## src/rtl/div_32_pkg.sv

```systemverilog
// Shared definitions for the div_32 multicycle signed divider.
// Holds the controller state encoding and the default datapath width.
package div_32_pkg;

  localparam int DIV_WIDTH = 32;

  typedef enum logic [1:0] {
    IDLE = 2'd0,
    RUN  = 2'd1,
    FIX  = 2'd2,
    DONE = 2'd3
  } div_state_e;

endpackage

```

## src/rtl/div_32_step.sv

```systemverilog
// One restoring-division step: shift in the next dividend bit, trial-subtract
// the divisor with a WIDTH+1-bit carry-lookahead subtractor, keep or restore.
module div_step #(
  parameter int WIDTH = 32
) (
  input  logic [WIDTH-1:0] rem_i,
  input  logic             bit_i,
  input  logic [WIDTH-1:0] divisor_i,
  output logic [WIDTH-1:0] rem_o,
  output logic             q_o
);

  localparam int N  = WIDTH + 1;
  localparam int NG = (N + 3) / 4;

  logic [N-1:0]  a_w;
  logic [N-1:0]  bn_w;
  logic [N-1:0]  p_w;
  logic [N-2:0]  g_w;
  logic [N-1:0]  c_w;
  logic [N-1:0]  diff_w;
  logic [NG-1:0] gc_w;
  logic [NG-2:0] grp_g_w;
  logic [NG-2:0] grp_p_w;

  // a - b computed as a + ~b + 1; the +1 enters as the carry into group 0
  assign a_w    = {rem_i, bit_i};
  assign bn_w   = ~{1'b0, divisor_i};
  assign p_w    = a_w ^ bn_w;
  assign g_w    = a_w[N-2:0] & bn_w[N-2:0];
  assign gc_w[0] = 1'b1;

  for (genvar gi = 0; gi < NG; gi++) begin : g_grp
    localparam int B = 4 * gi;
    if (gi > 0) begin : g_gc
      assign gc_w[gi] = grp_g_w[gi-1] | (grp_p_w[gi-1] & gc_w[gi-1]);
    end
    if (gi < NG - 1) begin : g_gp
      assign grp_g_w[gi] = g_w[B+3] | (p_w[B+3] & g_w[B+2])
                         | (p_w[B+3] & p_w[B+2] & g_w[B+1])
                         | (p_w[B+3] & p_w[B+2] & p_w[B+1] & g_w[B]);
      assign grp_p_w[gi] = &p_w[B+3:B];
    end
    assign c_w[B] = gc_w[gi];
    if (B + 1 < N) begin : g_c1
      assign c_w[B+1] = g_w[B] | (p_w[B] & gc_w[gi]);
    end
    if (B + 2 < N) begin : g_c2
      assign c_w[B+2] = g_w[B+1] | (p_w[B+1] & g_w[B])
                      | (p_w[B+1] & p_w[B] & gc_w[gi]);
    end
    if (B + 3 < N) begin : g_c3
      assign c_w[B+3] = g_w[B+2] | (p_w[B+2] & g_w[B+1])
                      | (p_w[B+2] & p_w[B+1] & g_w[B])
                      | (p_w[B+2] & p_w[B+1] & p_w[B] & gc_w[gi]);
    end
  end

  assign diff_w = p_w ^ c_w;
  assign q_o    = ~diff_w[N-1];
  // The kept remainder is always below the divisor, so WIDTH bits suffice.
  assign rem_o  = q_o ? diff_w[WIDTH-1:0] : a_w[WIDTH-1:0];

endmodule

```

## src/rtl/div_32.sv

```systemverilog
// Multicycle signed divider: magnitudes are divided one restoring step per
// cycle, then signs are fixed up (quotient toward zero, remainder follows A).
module div_32
  import div_32_pkg::*;
#(
  parameter int WIDTH = DIV_WIDTH
) (
  input  logic             clock,
  input  logic             reset,
  input  logic             ctrl_DIV,
  input  logic [WIDTH-1:0] data_operandA,
  input  logic [WIDTH-1:0] data_operandB,
  output logic [WIDTH-1:0] data_result,
  output logic [WIDTH-1:0] data_remainder,
  output logic             data_exception,
  output logic             data_resultRDY,
  output logic             busy
);

  localparam int CNT_W = $clog2(WIDTH);
  localparam logic [CNT_W-1:0] CNT_LAST = CNT_W'(WIDTH - 1);

  function automatic logic [WIDTH-1:0] neg(input logic [WIDTH-1:0] x);
    return ~x + WIDTH'(1);
  endfunction

  // As an unsigned WIDTH-bit value, |-2^(W-1)| = 2^(W-1) is exact.
  function automatic logic [WIDTH-1:0] mag(input logic [WIDTH-1:0] x);
    return x[WIDTH-1] ? neg(x) : x;
  endfunction

  div_state_e       state_q;
  logic [CNT_W-1:0] cnt_q;
  logic [WIDTH-1:0] dvd_q, dsr_q, rem_q;
  logic [WIDTH-1:0] result_q, remainder_q;
  logic             qneg_q, rneg_q, ovf_q;
  logic             exc_q, rdy_q, busy_q;
  logic [WIDTH-1:0] rem_d;
  logic             qbit_d;
  logic             ovf_d;

  assign ovf_d = (data_operandA == {1'b1, {(WIDTH-1){1'b0}}}) && (&data_operandB);

  div_step #(.WIDTH(WIDTH)) u_step (
    .rem_i     (rem_q),
    .bit_i     (dvd_q[WIDTH-1]),
    .divisor_i (dsr_q),
    .rem_o     (rem_d),
    .q_o       (qbit_d)
  );

  always_ff @(posedge clock) begin
    if (!reset) begin
      state_q     <= IDLE;
      cnt_q       <= '0;
      dvd_q       <= '0;
      dsr_q       <= '0;
      rem_q       <= '0;
      result_q    <= '0;
      remainder_q <= '0;
      qneg_q      <= 1'b0;
      rneg_q      <= 1'b0;
      ovf_q       <= 1'b0;
      exc_q       <= 1'b0;
      rdy_q       <= 1'b0;
      busy_q      <= 1'b0;
    end else begin
      rdy_q  <= 1'b0;
      busy_q <= ctrl_DIV || (state_q != IDLE);
      // A new start always wins, aborting whatever was in flight.
      if (ctrl_DIV) begin
        dvd_q  <= mag(data_operandA);
        dsr_q  <= mag(data_operandB);
        rem_q  <= '0;
        cnt_q  <= '0;
        qneg_q <= data_operandA[WIDTH-1] ^ data_operandB[WIDTH-1];
        rneg_q <= data_operandA[WIDTH-1];
        ovf_q  <= ovf_d;
        if (data_operandB == '0) begin
          result_q    <= '0;
          remainder_q <= data_operandA;
          exc_q       <= 1'b1;
          state_q     <= DONE;
        end else begin
          state_q <= RUN;
        end
      end else begin
        case (state_q)
          RUN: begin
            rem_q <= rem_d;
            dvd_q <= {dvd_q[WIDTH-2:0], qbit_d};
            cnt_q <= cnt_q + CNT_W'(1);
            if (cnt_q == CNT_LAST) state_q <= FIX;
          end
          FIX: begin
            result_q    <= qneg_q ? neg(dvd_q) : dvd_q;
            remainder_q <= rneg_q ? neg(rem_q) : rem_q;
            exc_q       <= ovf_q;
            state_q     <= DONE;
          end
          DONE: begin
            rdy_q   <= 1'b1;
            state_q <= IDLE;
          end
          default: state_q <= IDLE;
        endcase
      end
    end
  end

  assign data_result    = result_q;
  assign data_remainder = remainder_q;
  assign data_exception = exc_q;
  assign data_resultRDY = rdy_q;
  assign busy           = busy_q;

endmodule

```

## config.mk

```make
export PLATFORM = ihp-sg13g2
export DESIGN_NAME = div_32
export DESIGN_NICKNAME = d
export VERILOG_FILES = /design/src/rtl/div_32_pkg.sv /design/src/rtl/div_32_step.sv /design/src/rtl/div_32.sv
export SDC_FILE = /design/constraint.sdc
export NUM_CORES = 1
export LEC_CHECK = 0
export ABC_AREA = 1
export BUFFER_PORTS_ARGS = -buffer_cell sg13g2_buf_2
export CAP_MARGIN = 20
export CORE_AREA = 20 20 241 244
export CTS_CLUSTER_SIZE = 7
export DETAILED_ROUTE_END_ITERATION = 8
export DIE_AREA = 0 0 261 264
export GPL_TIMING_DRIVEN = 0
export SETUP_SLACK_MARGIN = 0.3
export SYNTH_ARGS = -nofsm -noshare
export SYNTH_HDL_FRONTEND = slang
export SYNTH_HIERARCHICAL = 1
export SYNTH_SLANG_ARGS = --single-unit
```

## constraint.sdc

```tcl
create_clock -name clock -period 4.7 [get_ports clock]
set_clock_uncertainty 0.2 [all_clocks]
set_input_delay 0.94 -clock clock [delete_from_list [all_inputs] [get_ports clock]]
set_output_delay 0.94 -clock clock [all_outputs]
set_load 0.02 [all_outputs]
```

# After elaboration in Yosys (flattened, before gate mapping)
# Cells that the tools add are included.
[totals]
out_inout_bits = 67
reg_bits = 173
inputBits = 67
[classes]
n_addsub = 5
bitwise = 207
reduce_logical = 17
eq_ne = 7
n_mux = 21
[ops]
columns = ["cell", "n"]
rows = [
  ["2-to-1 mux 32 bit", 13],
  ["adder 32 x 1 -> 32 bit (second input constant)", 4],
  ["NOT 32 bit", 4],
  ["AND 1 bit", 116],
  ["bitwise OR 1 bit", 80],
  ["bitwise XOR 33 bit", 2],
  ["NOT 32 -> 33 bit", 1],
  ["AND 32 bit", 1],
  ["equality test 32 bit (second input constant)", 1],
  ["logical NOT 32 bit", 1],
  ["AND reduction 32 bit", 1],
  ["AND reduction 4 bit", 8],
  ["2-to-1 mux 2 bit", 3],
  ["nonzero test 2 bit", 3],
  ["adder 5 x 1 -> 5 bit (second input constant)", 1],
  ["equality test 5 bit (second input constant)", 1],
  ["equality test 2 bit (second input constant)", 2],
  ["2-to-1 mux 1 bit", 4],
  ["one-hot mux 2 bit (2 select lines)", 1],
  ["!= test 3 bit (second input constant)", 1],
  ["equality test 2 x 1 -> 1 bit (second input constant)", 1],
  ["!= test 2 x 1 -> 1 bit (second input constant)", 1],
  ["NOT 1 bit", 2],
  ["AND reduction 2 bit", 1],
  ["4 further kinds", 4],
]

# Depth between registers and ports, before layout
[depth]
ltp_word = 25
mapped_depth = 57
ltp_nobuf = 56

# Cells and area by module
# Netlist, hierarchy kept.
[modules_own_cells]
columns = ["mod", "instances", "cells_per_inst", "area_each_um2"]
rows = [
  ["div_32", 1, 1382, 19336.6],
  ["div_step", 1, 270, 2870.3],
]

# Least setup slack after synthesis
# No wires, ideal clock.
[synth_timing]
path_type = "register -> register"
from = "register dvd_q[31]"
to = "register rem_q[13]"
path_stages_with_launch = 56
setup_slack_ps = 1198
t_arrival_ps = 3176
setup_time_ps = 126
path_cell_list = "dfrbpq_1 -> nor2_2 -> o21ai_1 -> nand2_1 -> nand2_2 -> nand2_2 -> nand2_2 -> nand2_1 -> nand2_2 -> nand2_2 -> nand2_2 -> nand2_2 -> nand3_1 -> nand3_1 -> nand2_2 -> nand2_2 -> nand3_1 -> nand3_1 -> (+20 left out) -> nand2_2 -> nand2_1 -> nand2_2 -> nand2_2 -> nand2_2 -> nand2_2 -> nand2_2 -> nand2_1 -> nand2_2 -> nand2_2 -> nand3_1 -> nand2_2 -> buf_8 -> buf_16 -> nor2_2 -> a21oi_2 -> o21ai_1 -> a21oi_1"
[synth_between]
elab_chain_cells = 20
[synth_lines]
columns = ["item", "line_no", "rtl"]
rows = [
  ["start, declared", "div_32.sv:34", "logic [WIDTH-1:0] dvd_q, dsr_q, rem_q;"],
  ["start signal, assigned", "div_32.sv:72", "dvd_q <= mag(data_operandA);"],
  ["start signal, assigned", "div_32.sv:91", "dvd_q <= {dvd_q[WIDTH-2:0], qbit_d};"],
  ["AND 32 bit", "div_32_step.sv:30", "assign g_w = a_w[N-2:0] & bn_w[N-2:0];"],
  ["AND 1 bit", "div_32_step.sv:41", "| (p_w[B+3] & p_w[B+2] & p_w[B+1] & g_w[B]);"],
  ["bitwise OR 1 bit", "div_32_step.sv:41", ""],
  ["bitwise OR 1 bit (*)", "div_32_step.sv:36", "assign gc_w[gi] = grp_g_w[gi-1] | (grp_p_w[gi-1] & gc_w[gi-1]);"],
  ["AND 1 bit (*)", "div_32_step.sv:36", ""],
  ["bitwise OR 1 bit (*)", "div_32_step.sv:36", ""],
  ["AND 1 bit (*)", "div_32_step.sv:36", ""],
  ["bitwise OR 1 bit (*)", "div_32_step.sv:36", ""],
  ["(+5 left out)", "--", ""],
  ["bitwise OR 1 bit", "div_32_step.sv:36", ""],
  ["AND 1 bit", "div_32_step.sv:36", ""],
  ["bitwise OR 1 bit", "div_32_step.sv:36", ""],
  ["AND 1 bit", "div_32_step.sv:36", ""],
  ["bitwise OR 1 bit", "div_32_step.sv:36", ""],
  ["bitwise XOR 33 bit (*)", "div_32_step.sv:59", "assign diff_w = p_w ^ c_w;"],
  ["2-to-1 mux 32 bit (*)", "div_32_step.sv:62", "assign rem_o = q_o ? diff_w[WIDTH-1:0] : a_w[WIDTH-1:0];"],
  ["via rem_d[13]", "div_32.sv:38", "logic [WIDTH-1:0] rem_d;"],
  ["end signal, assigned", "div_32.sv:90", "rem_q <= rem_d;"],
  ["end, declared", "div_32.sv:34", ""],
]
# The timed path passes the listed nets; every way through them passes the cells marked *.
# A chain may end at the register's enable or synchronous reset.

# Final worst setup path
[layout_timing]
from = "register rem_q[0]"
to = "register rem_q[19]"
[layout_between]
elab_chain_cells = 21
[layout_lines]
columns = ["item", "line_no"]
rows = [
  ["AND 32 bit / bitwise XOR 33 bit (equally long branches)", "div_32_step.sv:30, div_32_step.sv:29"],
  ["AND 1 bit, on equally long branches", "div_32_step.sv:40, div_32_step.sv:41"],
  ["bitwise OR 1 bit / AND 1 bit (equally long branches)", "div_32_step.sv:40, div_32_step.sv:41"],
  ["bitwise OR 1 bit", "div_32_step.sv:41"],
  ["bitwise OR 1 bit (*)", "div_32_step.sv:36"],
  ["AND 1 bit (*)", "div_32_step.sv:36"],
  ["bitwise OR 1 bit (*)", "div_32_step.sv:36"],
  ["AND 1 bit (*)", "div_32_step.sv:36"],
  ["(+6 left out)", "--"],
  ["bitwise OR 1 bit", "div_32_step.sv:36"],
  ["AND 1 bit", "div_32_step.sv:36"],
  ["bitwise OR 1 bit", "div_32_step.sv:36"],
  ["AND 1 bit", "div_32_step.sv:36"],
  ["bitwise OR 1 bit", "div_32_step.sv:36"],
  ["bitwise XOR 33 bit (*)", "div_32_step.sv:59"],
  ["2-to-1 mux 32 bit (*)", "div_32_step.sv:62"],
  ["via rem_d[19]", "div_32.sv:38"],
]
# Marked as above.

==> metrics.md <==
| Metric | Value |
|---|---|
| CTS buffer count | 49 |
| TritonCTS clock tree | done |
| Post-synth cell types | 31 |
| Buf+Inv Stages, Crit Path | 4 |
| Share of cells above drive strength 1 | 17.4% |
| Register clock-pin slew on the reported worst setup and hold paths | 0.03 ns |
| Worst min path class | reg -> reg |
| GPL Wtd Cong | between 0.5 and 0.6 |
| DP Area | 25300 um^2 |
| Max incr delay on CP | 0.22 ns |
| Cell taking the most area after synthesis | dfrbpq_1 |
| Power share of the clock group | between 30 and 40% |
| Fin crit share | 85.5% |
| First-pass GRT wire length | 83.3 mm |
| Mapped Area | 22200 um^2 |
| Wire length on Metal3 | 22.6 mm |
| Post-layout minimum cycle time | between 4 and 5 ns |
| Crit path max-delay family | simple AND/OR/NAND/NOR gates |
| Die height | roughly 260 um |
| Top-level I/O count | approximately 130 |
| Post-synthesis xor/xnor area fraction | 6.86% |
| MaxCap Viol Count | 0 |
| Htree depth | 5 |
| Row count | 58 |
| Worst R2R Setup Slack | a little under 0.7 ns |
| Max-fanout violation count | 1 |
| Switch Pwr | 1.01 mW |
| List of most frequent post-synthesis cells | 214 x nand2_1, 173 x dfrbpq_1, 170 x a21oi_1 |
| Internal Power | 3.42 mW |
| Area growth, synth to finish | 21.3% |
| DR pass1 iterations | 5 |
| Worst Setup Slack post-DPL | 0.0367 ns |
| Largest family of logic cells by synthesized area | simple AND/OR/NAND/NOR gates |
| Comb pwr share | 17.1% |
| DRC viols | 0 |
| Clk Latency, worst-skew pair | 0.37 ns |
| DRT Metal2 WL | 29.4 mm |
| Antenna violations before repair | 0 |
| Slowest-stage cell, CP | dfrbpq_2 |
| Setup TNS | 0 ns |
| Worst path most repeated cell | nand2_2 |
| Vias in the first global route | 11900 |
| Post-synth top flop | dfrbpq_1 |
| Ant. Diodes | 0 |
| Tot GR Track Use | 10.6% |
| CTS max path bufs | 3 |
| FILL cells | 2848 |
| Metal4 WL | 4.21 mm |
| Via density | between 5 and 6 |
| Final setup viols | 0 |
| Fmax | 249 MHz |
| GR Overflow Total | 0 |
| CP required | 4.74 ns |
| Most common cell in the netlist | nand2_1 |
| PortBufs | 127 |
| Ys Warns | 4 |
| CTS sink cnt | ~170 |
| Final WS setup | slightly below 0.7 ns |
| Final Max Slew Viols | 0 |
| Fin nets | about 2200 |
| Area share of the largest cell type after synthesis | 38.2% |
| DRT antenna net count | 0 |
| Drt wl/cell | 26.7 um |
| Final Hold Violating Endpoints | 0 |
| Root Buffer | buf_8 |
| Via count | 12300 |
| Outcome | complete, but fails checks |
| Tap cells | 0 |
| Sequential area share after synthesis | 38.2% |
| Seq cells post-synth | between 150 and 200 |
| Initial Util | around 46% |
| Dpl cells | 2040 |
| Synthesized area per cell | 13.4 um^2 |
| Fin util | 55.7% |
| Critical path data arrival time | 4.06 ns |
| Cells after Synth | 1652 |
| Initial DRC count | 830 |
| Post-DP HPWL | 47.1 mm |
| Worst IR Drop VDD | ~0.0090 V |
| Die area | 68900 um^2 |
| Simple-gate portion of the synthesized area | 29.7% |
| Core region area | 48400 um^2 |
| Critical Path Sink Type | flop |
| Switching Share | 22.7% |
| Seq pwr share | roughly 49% |
| Slew headroom | between 80% and 90% |
| Fin cells | 2105 |
| RSZ-0062 raised after global routing | false |
| Post-CTS Hold Buffers | 0 |
| Post-synthesis compound-gate area fraction | between 10% and 20% |
| Power consumption | 4.42 mW |
| Setup CP Type | reg -> reg |
| Design area | 26900 um^2 |
| Final wirelength | 56.2 mm |
| Synth top area cells | dfrbpq_1 38%, nand2_1 7.0%, a21oi_1 6.9% |
| Crit path launch type | flop |
| CP Max Fanout | 8 |
| Largest net degree at the start of global routing | 17 |
| Pleak | 1470 nW |
| Die Span X | about 260 um |
| Mux cell area share after synthesis | 0% |
| Failing checks | fanout limit |
| WHS | slightly below 0.1 ns |
| Power density over the cells | about 160 nW/um^2 |
| Slew @ Worst Pin | roughly 0.37 ns |
==> registers in the layout, indices dropped and copies added (netlist names), 2 cells and up <==
signal / flops
dsr_q: 32
dvd_q: 32
data_remainder: 32
state_q: 2
cnt_q: 5
rem_q: 32
data_result: 32
==> kinds of logic after synthesis <==
kind of cell	after synthesis
buffers and inverters	260
and+or+nand+nor	741
AOI/OAI and AO/OA	372
xor gates and xnor gates	105
other	1
DFF	173
==> cells in the final DEF, fill, tap and decap left out, types with 37 or more instances in the layout <==
cell type | Yosys | routed
inv_1 | 158 | 171
tiehi | 1 | 173
a22oi_1 | 37 | 37
o21ai_1 | 141 | 141
nand2b_1 | 42 | 42
dfrbpq_1 | 173 | 170
buf_8 | 8 | 45
xnor2_1 | 82 | 82
a21oi_1 | 170 | 170
nor2_1 | 110 | 110
nand2_1 | 214 | 211
buf_2 | 2 | 129
buf_1 | 78 | 164
nand2_2 | 105 | 108
nand3_1 | 140 | 140
==> tightest hold or removal path, delay by kind of cell, from the launching register on <==
kind          cells  cell delay (ns)
simple gates      2             0.08
flops             1             0.18
==> per-layer routing <==
layer   up-vias  GRT usage (%)  share of wire (%)
Metal1     6310              -                  -
Metal5        -              0             0.0036
Metal4        2          0.810                7.5
Metal2     5501           27.8                 52
Metal3      479           15.4                 40
==> what timing repair did <==
action / 4_1_cts / 5_1_grt
pin swaps: 0 / 7
endpoints found under the hold margin: 0 / 0
setup buffers: 0 / 3
gates resized for setup: 6 / 16
endpoints found under the setup margin: 26 / 32
==> area by class of cell <==
| cell class | count | area [um^2] | share of cell area, % |
|---|---|---|---|
| plain buffers | 100 | 1160 | 4.32 |
| clock buffers | 49 | 1500 | 5.58 |
| clock inverters | 13 | 70.8 | 0.263 |
| inverters | 160 | 875 | 3.25 |
| multi-input cells | 1218 | 11700 | 43.4 |
| flip-flops and latches | 173 | 8480 | 31.5 |
| tie cells | 173 | 1260 | 4.66 |
| repair buffers | 219 | 1900 | 7.05 |
==> worst paths after layout <==
path,start,endpoint,cells past startpoint
worst min-delay path,data_exception,data_exception,2
worst max-delay path,rem_q[0],rem_q[19],56
worst max register to register,rem_q[0],rem_q[19],56
worst min register to register,data_exception,data_exception,2
==> power groups by stage <==
stage / Clock [mW] / Combinational, mW / Sequential (mW)
detailed placement: 0 / 0.729 / 2.16
global placement: 0 / 0.682 / 2.16
CTS: 1.54 / 0.732 / 2.15
global route: 1.60 / 0.826 / 2.15
finish: 1.52 / 0.754 / 2.15
floorplan: 0 / 0.496 / 2.17
No activity file was read; power rests on OpenSTA's default activity.
